<file path="src/rtl/dmem_arbiter.sv">
// dmem_arbiter: shares the data memory between the CPU MEM stage and a debug/loader port
module dmem_arbiter #(
  parameter int ADDR_W = 64,
  parameter int DATA_W = 64,
  parameter int MAX_CPU_BURST = 4
) (
  input  logic              clk,
  input  logic              reset,
  input  logic [ADDR_W-1:0] cpu_addr,
  input  logic [DATA_W-1:0] cpu_wdata,
  input  logic              cpu_mem_read,
  input  logic              cpu_mem_write,
  output logic [DATA_W-1:0] cpu_rdata,
  output logic              cpu_stall,
  input  logic              dbg_req,
  input  logic              dbg_we,
  input  logic [ADDR_W-1:0] dbg_addr,
  input  logic [DATA_W-1:0] dbg_wdata,
  output logic              dbg_ack,
  output logic [DATA_W-1:0] dbg_rdata,
  output logic [ADDR_W-1:0] mem_addr,
  output logic [DATA_W-1:0] mem_wdata,
  output logic              mem_read,
  output logic              mem_write,
  input  logic [DATA_W-1:0] mem_rdata,
  output logic              grant_dbg
);
  typedef enum logic [1:0] {CPU, DBG, ACK} state_t;
  state_t state;
  logic [3:0] streak, streak_nxt;
  logic cpu_use, dbg, go;
  assign cpu_use = cpu_mem_read | cpu_mem_write;
  assign dbg = state == DBG;
  always_comb begin
    streak_nxt = !dbg_req ? 4'd0 : (cpu_use && streak != 4'hf) ? streak + 4'd1 : streak;
    // ACK hands memory back to the CPU, so it arbitrates exactly like CPU
    go = !dbg && dbg_req && (!cpu_use || streak_nxt >= 4'(MAX_CPU_BURST));
  end
  always_ff @(posedge clk) begin
    if (reset) begin
      state <= CPU;
      streak <= '0;
      dbg_rdata <= '0;
    end else begin
      state <= go ? DBG : dbg ? ACK : CPU;
      streak <= (!dbg && !go) ? streak_nxt : 4'd0;
      dbg_rdata <= (dbg && !dbg_we) ? mem_rdata : dbg_rdata;
    end
  end
  assign mem_addr = dbg ? dbg_addr : cpu_addr;
  assign mem_wdata = dbg ? dbg_wdata : cpu_wdata;
  assign mem_write = !reset && (dbg ? dbg_we : cpu_mem_write);
  assign mem_read = !reset && (dbg ? !dbg_we : cpu_mem_read && !cpu_mem_write);
  assign cpu_rdata = dbg ? '0 : mem_rdata;
  assign cpu_stall = dbg && cpu_use;
  assign grant_dbg = dbg;
  assign dbg_ack = state == ACK;
endmodule
</file>
<file path="config.mk">
export PLATFORM = ihp-sg13g2
export DESIGN_NAME = dmem_arbiter
export DESIGN_NICKNAME = d
export VERILOG_FILES = /design/src/rtl/dmem_arbiter.sv
export SDC_FILE = /design/constraint.sdc
export NUM_CORES = 1
export LEC_CHECK = 0
export ABC_AREA = 1
export BUFFER_PORTS_ARGS = -buffer_cell sg13g2_buf_4
export CAP_MARGIN = 10
export CORE_ASPECT_RATIO = 1.1
export CORE_MARGIN = 35
export CORE_UTILIZATION = 34
export DETAILED_ROUTE_END_ITERATION = 10
export PLACE_DENSITY = 0.82
export SLEW_MARGIN = 0
export SYNTH_ARGS = -nofsm -noshare
export SYNTH_HDL_FRONTEND = slang
export SYNTH_SLANG_ARGS = --single-unit
</file>
<file path="constraint.sdc">
create_clock -name clk -period 0.9 [get_ports clk]
set_clock_uncertainty 0.1 [all_clocks]
set_input_delay 0.09 -clock clk [delete_from_list [all_inputs] [get_ports clk]]
set_output_delay 0.09 -clock clk [all_outputs]
set_load 0.005 [all_outputs]
</file>
==> impl_metrics.ini, run 1 <==
[outcome]
status = complete, but fails checks
violations = max-fanout violations, negative setup slack

[finish]
fillers = 312
area_delta_synth_final_pct = 175
fin_nets = 1702
diodes = 0
final_core_util = 0.961
drive_gt1_frac = 0.591
fin_cells = 1384
design_area_mm2 = 0.0237

[floorplan]
row_count = 43
die_area_mm2 = 0.0526
die_h_um = 237
ioPinCount = 587
fp.dieW_um = 222
taps = 0
start_util = 0.350
coreArea_mm2 = 0.0247

[timing]
fanout_violations = 1
min_period_over_period = 1.59
rsz0062_at_grt = yes
drv_slew = 0
slew_headroom = 0.913
holdWs_ns = 0.118
clock.fmax_mhz = 697
finalSetupViolations = 265
worst_slew_pin_slew_ns = 0.218
final.min_clock_period_ns = 1.43
hold_viol = 0
finalWorstSetupSlack_ns = -0.534

[clock_tree]
root_buffer = buf_8
cts.htree.levels = 4
cts_tree = built
clkSlewWorstSetupHoldPaths_ns = 0.03
cts_buffers = 17
cts.sinks = 70
clk_latency_ns = 0.29
clock_path_buffers = 2

[route]
vias_per_cell = 6.37
wl_mm = 79.7
avgRoutedWirePerCell_um = 57.6
drt_iter0_drc = 949
drt-pass1-iter-count = 5
ant_nets = 0
vias = 8817
drc = 0

[synth]
ys_warn_count = 1
synth_top_area_share = 0.398
syn_inst = 535
synth_area_leaders = dfrbpq_1, mux2_1, a21oi_1
syn_area_mm2 = 0.00862
synth-seq-cells = 70
synth_compound_area_frac = 0.141
synthMuxAreaShare = 0.269
yosysSeqAreaShare = 0.398
synth_comb_area_leader = multiplexers
ys_types = 23
synth_xor_area_frac = 0
yosys.area_share.simple = 0.0804
yosys.area.top_type = dfrbpq_1
avgSynthCellArea_um2 = 16.1

[power_and_ir_drop]
p_leak_nw = 511
p_clk_frac = 0.317
seqPwrFrac = 0.353
ir_worst_vdd_mv = 8.32
pwr-share-comb = 0.330
finalPower_w = 0.0126
cellPowerDensity_mw_per_mm2 = 531
switching_share = 0.226
p_int_w = 0.00974
p_sw_w = 0.00284

[worst_setup_path]
path_max_fanout = 7
crit_path_start_kind = flop
criticalPathCategory = flop to flop
arrival_ns = 1.47
end_kind = flop
required_ns = 0.93

[place]
port_buffers = 586
placed_cell_area_mm2 = 0.0185
routabilityCongestion = 0.801
dpl.hpwl_mm = 55.1
placedCellCount = 1257

[global_routing]
antenna_found_initial = 0
grt_pass1_wl_mm = 86.2
grt_max_degree = 17
grt_pass1_vias = 7285
grt_remaining_overflow = 0
grt_util_all_layers = 0.164

[job]
maxCapViolations = 0

[hold_path]
hold_class = primary input to flop
## power by group through the flow
stage | sequential [W] | combinational (W) | clock [W]
2_1_floorplan | 0.00445 | 0.000791 | 0
3_3_place_gp | 0.00446 | 0.00290 | 0
3_5_place_dp | 0.00446 | 0.00295 | 0
4_1_cts | 0.00443 | 0.00355 | 0.00383
5_1_grt | 0.00445 | 0.00429 | 0.00411
6_report | 0.00445 | 0.00415 | 0.00399
## repair_timing
item                       CTS  global route
pin swaps                   11            32
setup buffers               26            26
hold buffers                66             0
setup endpoints to repair  264           265
hold endpoints to repair    67             0
gates resized for setup    219           137
gates cloned                 0             0
## synthesized netlist by cell type (all sizes together)
library cell and instances:
o21ai 67, nor2b 5, dfrbpq 70, nor2 71
nand3 5, buf 44, nand4 1, tielo 1
a21oi 67, mux2 128, nor3 1, nand2b 1
nand2 3, inv 69, tiehi 1, and3 1
## placed cells by master, fill, tap and decap left out, drive strengths merged
| cell type | count |
|---|---|
| a21oi | 67 |
| tielo | 2 |
| nor2 | 71 |
| o21ai | 67 |
| nand3 | 5 |
| buf | 747 |
| inv | 79 |
| nor2b | 5 |
| nand2 | 3 |
| nor3 | 1 |
| dlygate4sd3 | 66 |
| nand2b | 1 |
| dfrbpq | 70 |
| and3 | 1 |
| mux2 | 128 |
| nand4 | 1 |
| tiehi | 70 |
## critical path, cell delays in order, from the launching register on
cell      delay, ns
dfrbpq_1       0.18
inv_2          0.04
nand2_2        0.09
buf_8          0.11
nor2_2         0.08
buf_8          0.10
buf_8          0.07
buf_16         0.07
buf_16         0.08
buf_16         0.07
o21ai_1        0.11
a21oi_1        0.17
## cells by family after synthesis
group / after synthesis
flops: 70
other cells: 2
simple gates: 88
compound gates: 134
buf+inv: 113
mux: 128
## worst paths after layout
kind,start,to,slack [ns],depth (start not counted)
max reg2reg,state[1]$_SDFF_PP0_,dbg_rdata[2]$_SDFFE_PP0P_,-0.53,11
min reg2reg,dbg_rdata[5]$_SDFFE_PP0P_,dbg_rdata[5]$_SDFFE_PP0P_,0.24,2
max,state[1]$_SDFF_PP0_,dbg_rdata[2]$_SDFFE_PP0P_,-0.53,11
min,reset,state[1]$_SDFF_PP0_,0.12,4
## area by class of cell
| type | instances | area (um^2) | share of cell area |
|---|---|---|---|
| clock buffer | 17 | 749 | 0.0316 |
| tie | 72 | 523 | 0.0220 |
| clock inverter | 10 | 54.4 | 0.00230 |
| sequential | 70 | 3440 | 0.145 |
| inverter | 69 | 390 | 0.0165 |
| multi-input combinational | 350 | 4570 | 0.193 |
| timing repair buffer | 796 | 14000 | 0.590 |
## state kept, by name, summed over array words and instances, names as in the netlist
name       flops
dbg_rdata     64
streak         4
state          2
## routing by layer
metal / part of all wire / global-route usage / wire length, um / vias up
Metal5: 0.00041 / 0 / 33 / -
Metal4: 0.12 / 0.0150 / 9260 / 15
Metal3: 0.43 / 0.261 / 34300 / 884
Metal2: 0.45 / 0.397 / 36100 / 4447
Metal1: - / - / - / 3471
## through the flow
step | setup slack [ns] | setup TNS [ns]
after CTS | -0.407 | -83.52
final | -0.534 | -105.63
after floorplan | -0.0341 | -4.24
after global placement | -0.174 | -26.92
after detailed placement | -0.298 | -29.58
after global routing | -0.582 | -120.56
Power figures use the tool's default switching activity.
==> run 2, diff against run 1 <==
ABC_AREA = 0   (was 1)
CAP_MARGIN = unset   (was 10)
CORE_UTILIZATION = 35   (was 34)
REMOVE_ABC_BUFFERS = 1   (was unset)
==> run 2 against run 1 <==
The flow still finishes with violations (max-fanout violations, negative setup slack). Synthesized cell count increased by 0.19%. Worst hold slack worse by 0.048 ns. Die area is 3.1% higher. Critical path depth decreased by 5. Global-route usage grew 0.17 points. Wire length up 1.1%. Register-to-register slack better by 0.04 ns. Final area increased by 1.3%.
==> impl_metrics.ini, run 2 <==
[synth]
synthMuxAreaShare = 0.250
synth_area_leaders = dfrbpq_1, mux2_1, a21oi_1
synth_compound_area_frac = 0.128
yosysSeqAreaShare = 0.370
synth_xor_area_frac = 0.00157
synth_comb_area_leader = multiplexers
synth-seq-cells = 70
syn_area_mm2 = 0.00927
yosys.area.top_type = dfrbpq_1
synth_top_area_share = 0.370
synth_top_cells_by_count = mux2_1, dfrbpq_1, a21oi_1
avgSynthCellArea_um2 = 17.3
ys_warn_count = 1
yosys.area_share.simple = 0.140
ys_types = 23
synth.most_common_cell = mux2_1
syn_inst = 536
ys.flop_type = dfrbpq_1

[timing]
slew_headroom = 0.920
rsz0062_at_grt = yes
worst_slew_pin_slew_ns = 0.200
drv_slew = 0
finalSetupViolations = 264
final.min_clock_period_ns = 1.42
setup_tns_ns = -111.14
min_period_over_period = 1.58
finalWorstSetupSlack_ns = -0.521
hold_viol = 0
clock.fmax_mhz = 704
fanout_violations = 1

[route]
drt_iter0_drc = 935
avgRoutedWirePerCell_um = 58.5
wl_mm = 80.6
ant_nets = 0
drt-pass1-iter-count = 4
vias = 8983
drc = 0
vias_per_cell = 6.52

[finish]
fillers = 455
mostFrequentLayoutCells = buf_4, buf_8, mux2_1
multi_input_area_mm2 = 0.00494
area_delta_synth_final_pct = 159
final_common_cell = buf_4
diodes = 0
drive_gt1_frac = 0.543
regMostFlops = dbg_rdata
ff_latch_area_mm2 = 0.00343
fin_nets = 1695
reg_top3 = dbg_rdata (64), streak (4), state (2)
largest_reg_flops = 64

[power_and_ir_drop]
p_int_w = 0.00995
switching_share = 0.222
p_leak_nw = 545
seqPwrFrac = 0.341
pwr-share-comb = 0.354
p_sw_w = 0.00284
ir_worst_vdd_mv = 8.65
cellPowerDensity_mw_per_mm2 = 533
p_clk_frac = 0.305

[worst_setup_path]
path_max_fanout = 8
required_ns = 0.71
arrival_ns = 1.23
worst_path_largest_cell_delay_ns = 0.18
criticalPathCategory = flop to primary output
startpoint = state[1]$_SDFF_PP0_
end_kind = primary output
path_cells = nand2b_2 > buf_8 > buf_8 > buf_8 > mux2_1 > buf_4
cp_slowest_cell = dfrbpq_2
crit_path_frequent_cell = buf_8
crit_path_start_kind = flop
timing.rr.start = state[1]$_SDFF_PP0_

[place]
port_buffers = 586
routabilityCongestion = 0.844
pre_cts_ws_ns = -0.196
dpl.hpwl_mm = 57.3

[global_routing]
grt_max_degree = 17
grt_util_all_layers = 0.166
grt_pass1_vias = 7726
grt_remaining_overflow = 0
grt_pass1_wl_mm = 91.6
antenna_found_initial = 0

[floorplan]
taps = 0
fp.dieW_um = 225
start_util = 0.360
die_h_um = 241
row_count = 44
ioPinCount = 587
coreArea_mm2 = 0.0258
die_area_mm2 = 0.0542

[job]
maxCapViolations = 0

[outcome]
violations = max-fanout violations, negative setup slack
status = complete, but fails checks

[hold_path]
hold_class = primary input to flop
hp-start = reset

[clock_tree]
cts.htree.levels = 4
root_buffer = buf_8
clock_path_buffers = 2
clk_latency_ns = 0.29
cts_buffers = 17
clkSlewWorstSetupHoldPaths_ns = 0.03
cts.sinks = 70
cts_tree = built
[run 2: layer usage]
layer / global-route usage / vias to the layer above / share of wire / wire, um
Metal2: 0.397 / 4526 / 0.46 / 37200
Metal4: 0.0223 / 41 / 0.12 / 9380
Metal5: 0.00792 / - / 0.012 / 939
Metal1: - / 3583 / - / -
Metal3: 0.253 / 833 / 0.41 / 33000
[run 2: timing repair]
action,4_1_cts,5_1_grt
setup buffers,13,27
pin swaps,59,84
setup endpoints to repair,264,265
hold buffers,66,0
endpoints found under the hold margin,67,0
gates resized for setup,169,111
[run 2: power groups by stage]
stage	registers [W]	clock network, W	logic [W]
6_report	0.00436	0.00390	0.00453
2_1_floorplan	0.00438	0	0.00123
3_3_place_gp	0.00439	0	0.00313
3_5_place_dp	0.00439	0	0.00316
4_1_cts	0.00435	0.00385	0.00392
5_1_grt	0.00437	0.00404	0.00466
[run 2: critical path: cells and delay by family, from the launching register on]
kind | cells | cell delay, ns
multiplexers | 1 | 0.17
flip-flops | 1 | 0.18
AND/OR/NAND/NOR | 1 | 0.15
buffers and inverters | 4 | 0.43
[run 2: final timing paths]
kind	to	slack [ns]	cells past startpoint
setup / recovery	mem_addr[26]	-0.52	6
hold / removal	dbg_rdata[20]$_SDFFE_PP0P_	0.07	4
setup reg to reg	dbg_rdata[6]$_SDFFE_PP0P_	-0.49	10
hold reg to reg	dbg_rdata[27]$_SDFFE_PP0P_	0.21	2
[run 2: area by class of cell]
| cell class | instances | area share |
|---|---|---|
| clock inverter | 10 | 0.00227 |
| timing repair buffer | 803 | 0.595 |
| multi-input combinational | 403 | 0.206 |
| tie | 72 | 0.0218 |
| inverter | 2 | 0.00106 |
| clock buffer | 17 | 0.0312 |
| sequential | 70 | 0.143 |
[run 2: per-stage QoR]
stage               total power [W]  std cells  hold slack (ns)  cell area, um^2   util
floorplan                   0.00561        547           0.0427             8800      -
global placement            0.00751       1249            0.160            19000  0.736
detailed placement          0.00755       1249            0.159            19000  0.736
CTS                          0.0121       1355          0.00273            22700  0.881
global route                 0.0131       1377           0.0527            24000  0.931
finish                       0.0128       1377           0.0708            24000  0.931
[run 2: logic make-up after synthesis]
| group | count (synthesis) |
|---|---|
| AO/OA/AOI/OAI | 131 |
| XOR/XNOR | 1 |
| buffers and inverters | 61 |
| flip-flops | 70 |
| multiplexers | 128 |
| other | 2 |
| AND/OR/NAND/NOR | 143 |
==> run 3, diff against run 2 <==
RECOVER_POWER = 100   (was unset)
==> run 3 against run 2 <==
The flow still finishes with violations (max-fanout violations, negative setup slack). Clock power about the same. Clock-buffer cell count did not move. Die area did not move. Fmax grew 0.38%. Final area is 1.4% lower. Sequential cell count is the same. Critical path depth unchanged. Worst hold slack worse by 0.0076 ns. Critical path type unchanged.
==> impl_metrics.ini, run 3 (synthesized netlist as in run 2, its figures left out) <==
[timing]
min_period_over_period = 1.57
rsz0062_at_grt = yes
clock.fmax_mhz = 707
worst_slew_pin_slew_ns = 0.198
setup_tns_ns = -110.66
finalSetupViolations = 264
hold_viol = 0
finalWorstSetupSlack_ns = -0.515
holdWs_ns = 0.0632
slew_headroom = 0.921
fanout_violations = 1
drv_slew = 0
final.min_clock_period_ns = 1.42

[power_and_ir_drop]
seqPwrFrac = 0.342
p_sw_w = 0.00284
p_int_w = 0.00992
p_leak_nw = 551
ir_worst_vdd_mv = 8.65
p_clk_frac = 0.306
finalPower_w = 0.0128
cellPowerDensity_mw_per_mm2 = 539
pwr-share-comb = 0.352
switching_share = 0.222

[worst_setup_path]
reg2reg_depth = 10
regToRegEndpoint = dbg_rdata[6]$_SDFFE_PP0P_
end_kind = primary output
startpoint = state[1]$_SDFF_PP0_
crit_path_start_kind = flop
criticalPathCategory = flop to primary output
required_ns = 0.71
cp_slowest_cell = dfrbpq_2
path_max_fanout = 8
crit_family = buffers and inverters
crit_path_frequent_cell = buf_8
path_cells = nand2b_2 > buf_8 > buf_8 > buf_8 > mux2_1 > buf_4
arrival_ns = 1.23
cp_num_buf_inv = 4
timing.rr.start = state[1]$_SDFF_PP0_
worst_path_largest_cell_delay_ns = 0.18
rrSetupSlack_ns = -0.49

[finish]
drive_gt1_frac = 0.511
final_common_cell = buf_4
regMostFlops = dbg_rdata
area_delta_synth_final_pct = 155
mostFrequentLayoutCells = buf_4, buf_8, mux2_1
diodes = 0
fin_nets = 1695
reg_top3 = dbg_rdata (64), streak (4), state (2)
fin_cells = 1377
largest_reg_flops = 64
final_core_util = 0.918

[route]
drt_iter0_drc = 947
vias = 9011
wl_metal2_mm = 37.2
wl_metal4_mm = 9.28
avgRoutedWirePerCell_um = 58.5
wl_mm = 80.5
ant_nets = 0
wl_metal3_mm = 33.0
drt-pass1-iter-count = 5
drc = 0
vias_per_cell = 6.54

[job]
maxCapViolations = 0

[outcome]
status = complete, but fails checks
violations = max-fanout violations, negative setup slack

[clock_tree]
cts_buffers = 17
cts.htree.levels = 4
cts.sinks = 70
clkSlewWorstSetupHoldPaths_ns = 0.03
root_buffer = buf_8
clk_latency_ns = 0.29
cts_tree = built
clock_path_buffers = 2

[place]
port_buffers = 586
dpl.hpwl_mm = 57.3
placedCellCount = 1249
routabilityCongestion = 0.844

[global_routing]
grt_remaining_overflow = 0
grt_util_all_layers = 0.166
grt_pass1_vias = 7726
antenna_found_initial = 0
grt_max_degree = 17
grt_pass1_wl_mm = 91.6

[hold_path]
hold_end = dbg_rdata[20]$_SDFFE_PP0P_
hold_path_depth = 4
hp-start = reset
hold_class = primary input to flop

[floorplan]
die_area_mm2 = 0.0542
start_util = 0.360
row_count = 44
ioPinCount = 587
fp.dieW_um = 225
coreArea_mm2 = 0.0258
taps = 0
die_h_um = 241
==> run 3: repair_timing <==
| item | 4_1_cts | 5_1_grt |
|---|---|---|
| endpoints found under the setup margin | 264 | 265 |
| hold buffers | 66 | 0 |
| resized for setup | 169 | 111 |
| hold endpoints to repair | 67 | 0 |
| setup buffers | 13 | 27 |
| pin swaps | 59 | 84 |
| gates cloned | 0 | 0 |
==> run 3: worst register-to-register path, stage delays in order, from the launching register on <==
cell and delay, ns:
dfrbpq_2 0.18, nand2b_2 0.15, buf_2 0.12, buf_8 0.10, inv_8 0.03, buf_8 0.07, buf_16 0.07, buf_16 0.09
buf_16 0.08, nand3_1 0.13, a21oi_1 0.14
==> run 3: area by class of cell <==
cell class / count / area, um^2
Inverter: 2 / 25.4
Sequential cell: 70 / 3430
Clock inverter: 10 / 54.4
Tie cell: 72 / 523
Clock buffer: 17 / 749
Multi-Input combinational cell: 403 / 4940
Timing Repair Buffer: 803 / 14000
Fill cell: 499 / 2110
==> run 3: worst max path at each step <==
stage / cells past startpoint / slack (ns) / endpoint
after floorplan: 4 / -4.95 / dbg_rdata[0]$_SDFFE_PP0P_
after global placement: 6 / -0.18 / mem_wdata[46]
after detailed placement: 6 / -0.20 / mem_wdata[54]
after CTS: 6 / -0.46 / mem_addr[4]
after global routing: 7 / -0.55 / mem_read
final: 6 / -0.52 / mem_addr[26]
==> run 3: layer usage <==
| metal | vias to the layer above | part of all wire | GRT usage |
|---|---|---|---|
| Metal4 | 48 | 0.12 | 0.0223 |
| Metal2 | 4531 | 0.46 | 0.397 |
| Metal3 | 848 | 0.41 | 0.253 |
| Metal5 | - | 0.013 | 0.00792 |
| Metal1 | 3584 | - | - |
==> run 3: power groups by stage <==
stage               registers, W  logic [W]  clock network, W
global placement         0.00439    0.00313                 0
finish                   0.00436    0.00450           0.00390
detailed placement       0.00439    0.00316                 0
floorplan                0.00438    0.00123                 0
global route             0.00436    0.00463           0.00404
CTS                      0.00435    0.00392           0.00385
==> run 3: stage by stage <==
step | setup WS (ns) | cell area (um^2)
5_1_grt | -0.551 | 23700
3_5_place_dp | -0.196 | 19000
4_1_cts | -0.459 | 22700
6_report | -0.515 | 23700
2_1_floorplan | -4.95 | 8800
3_3_place_gp | -0.181 | 19000
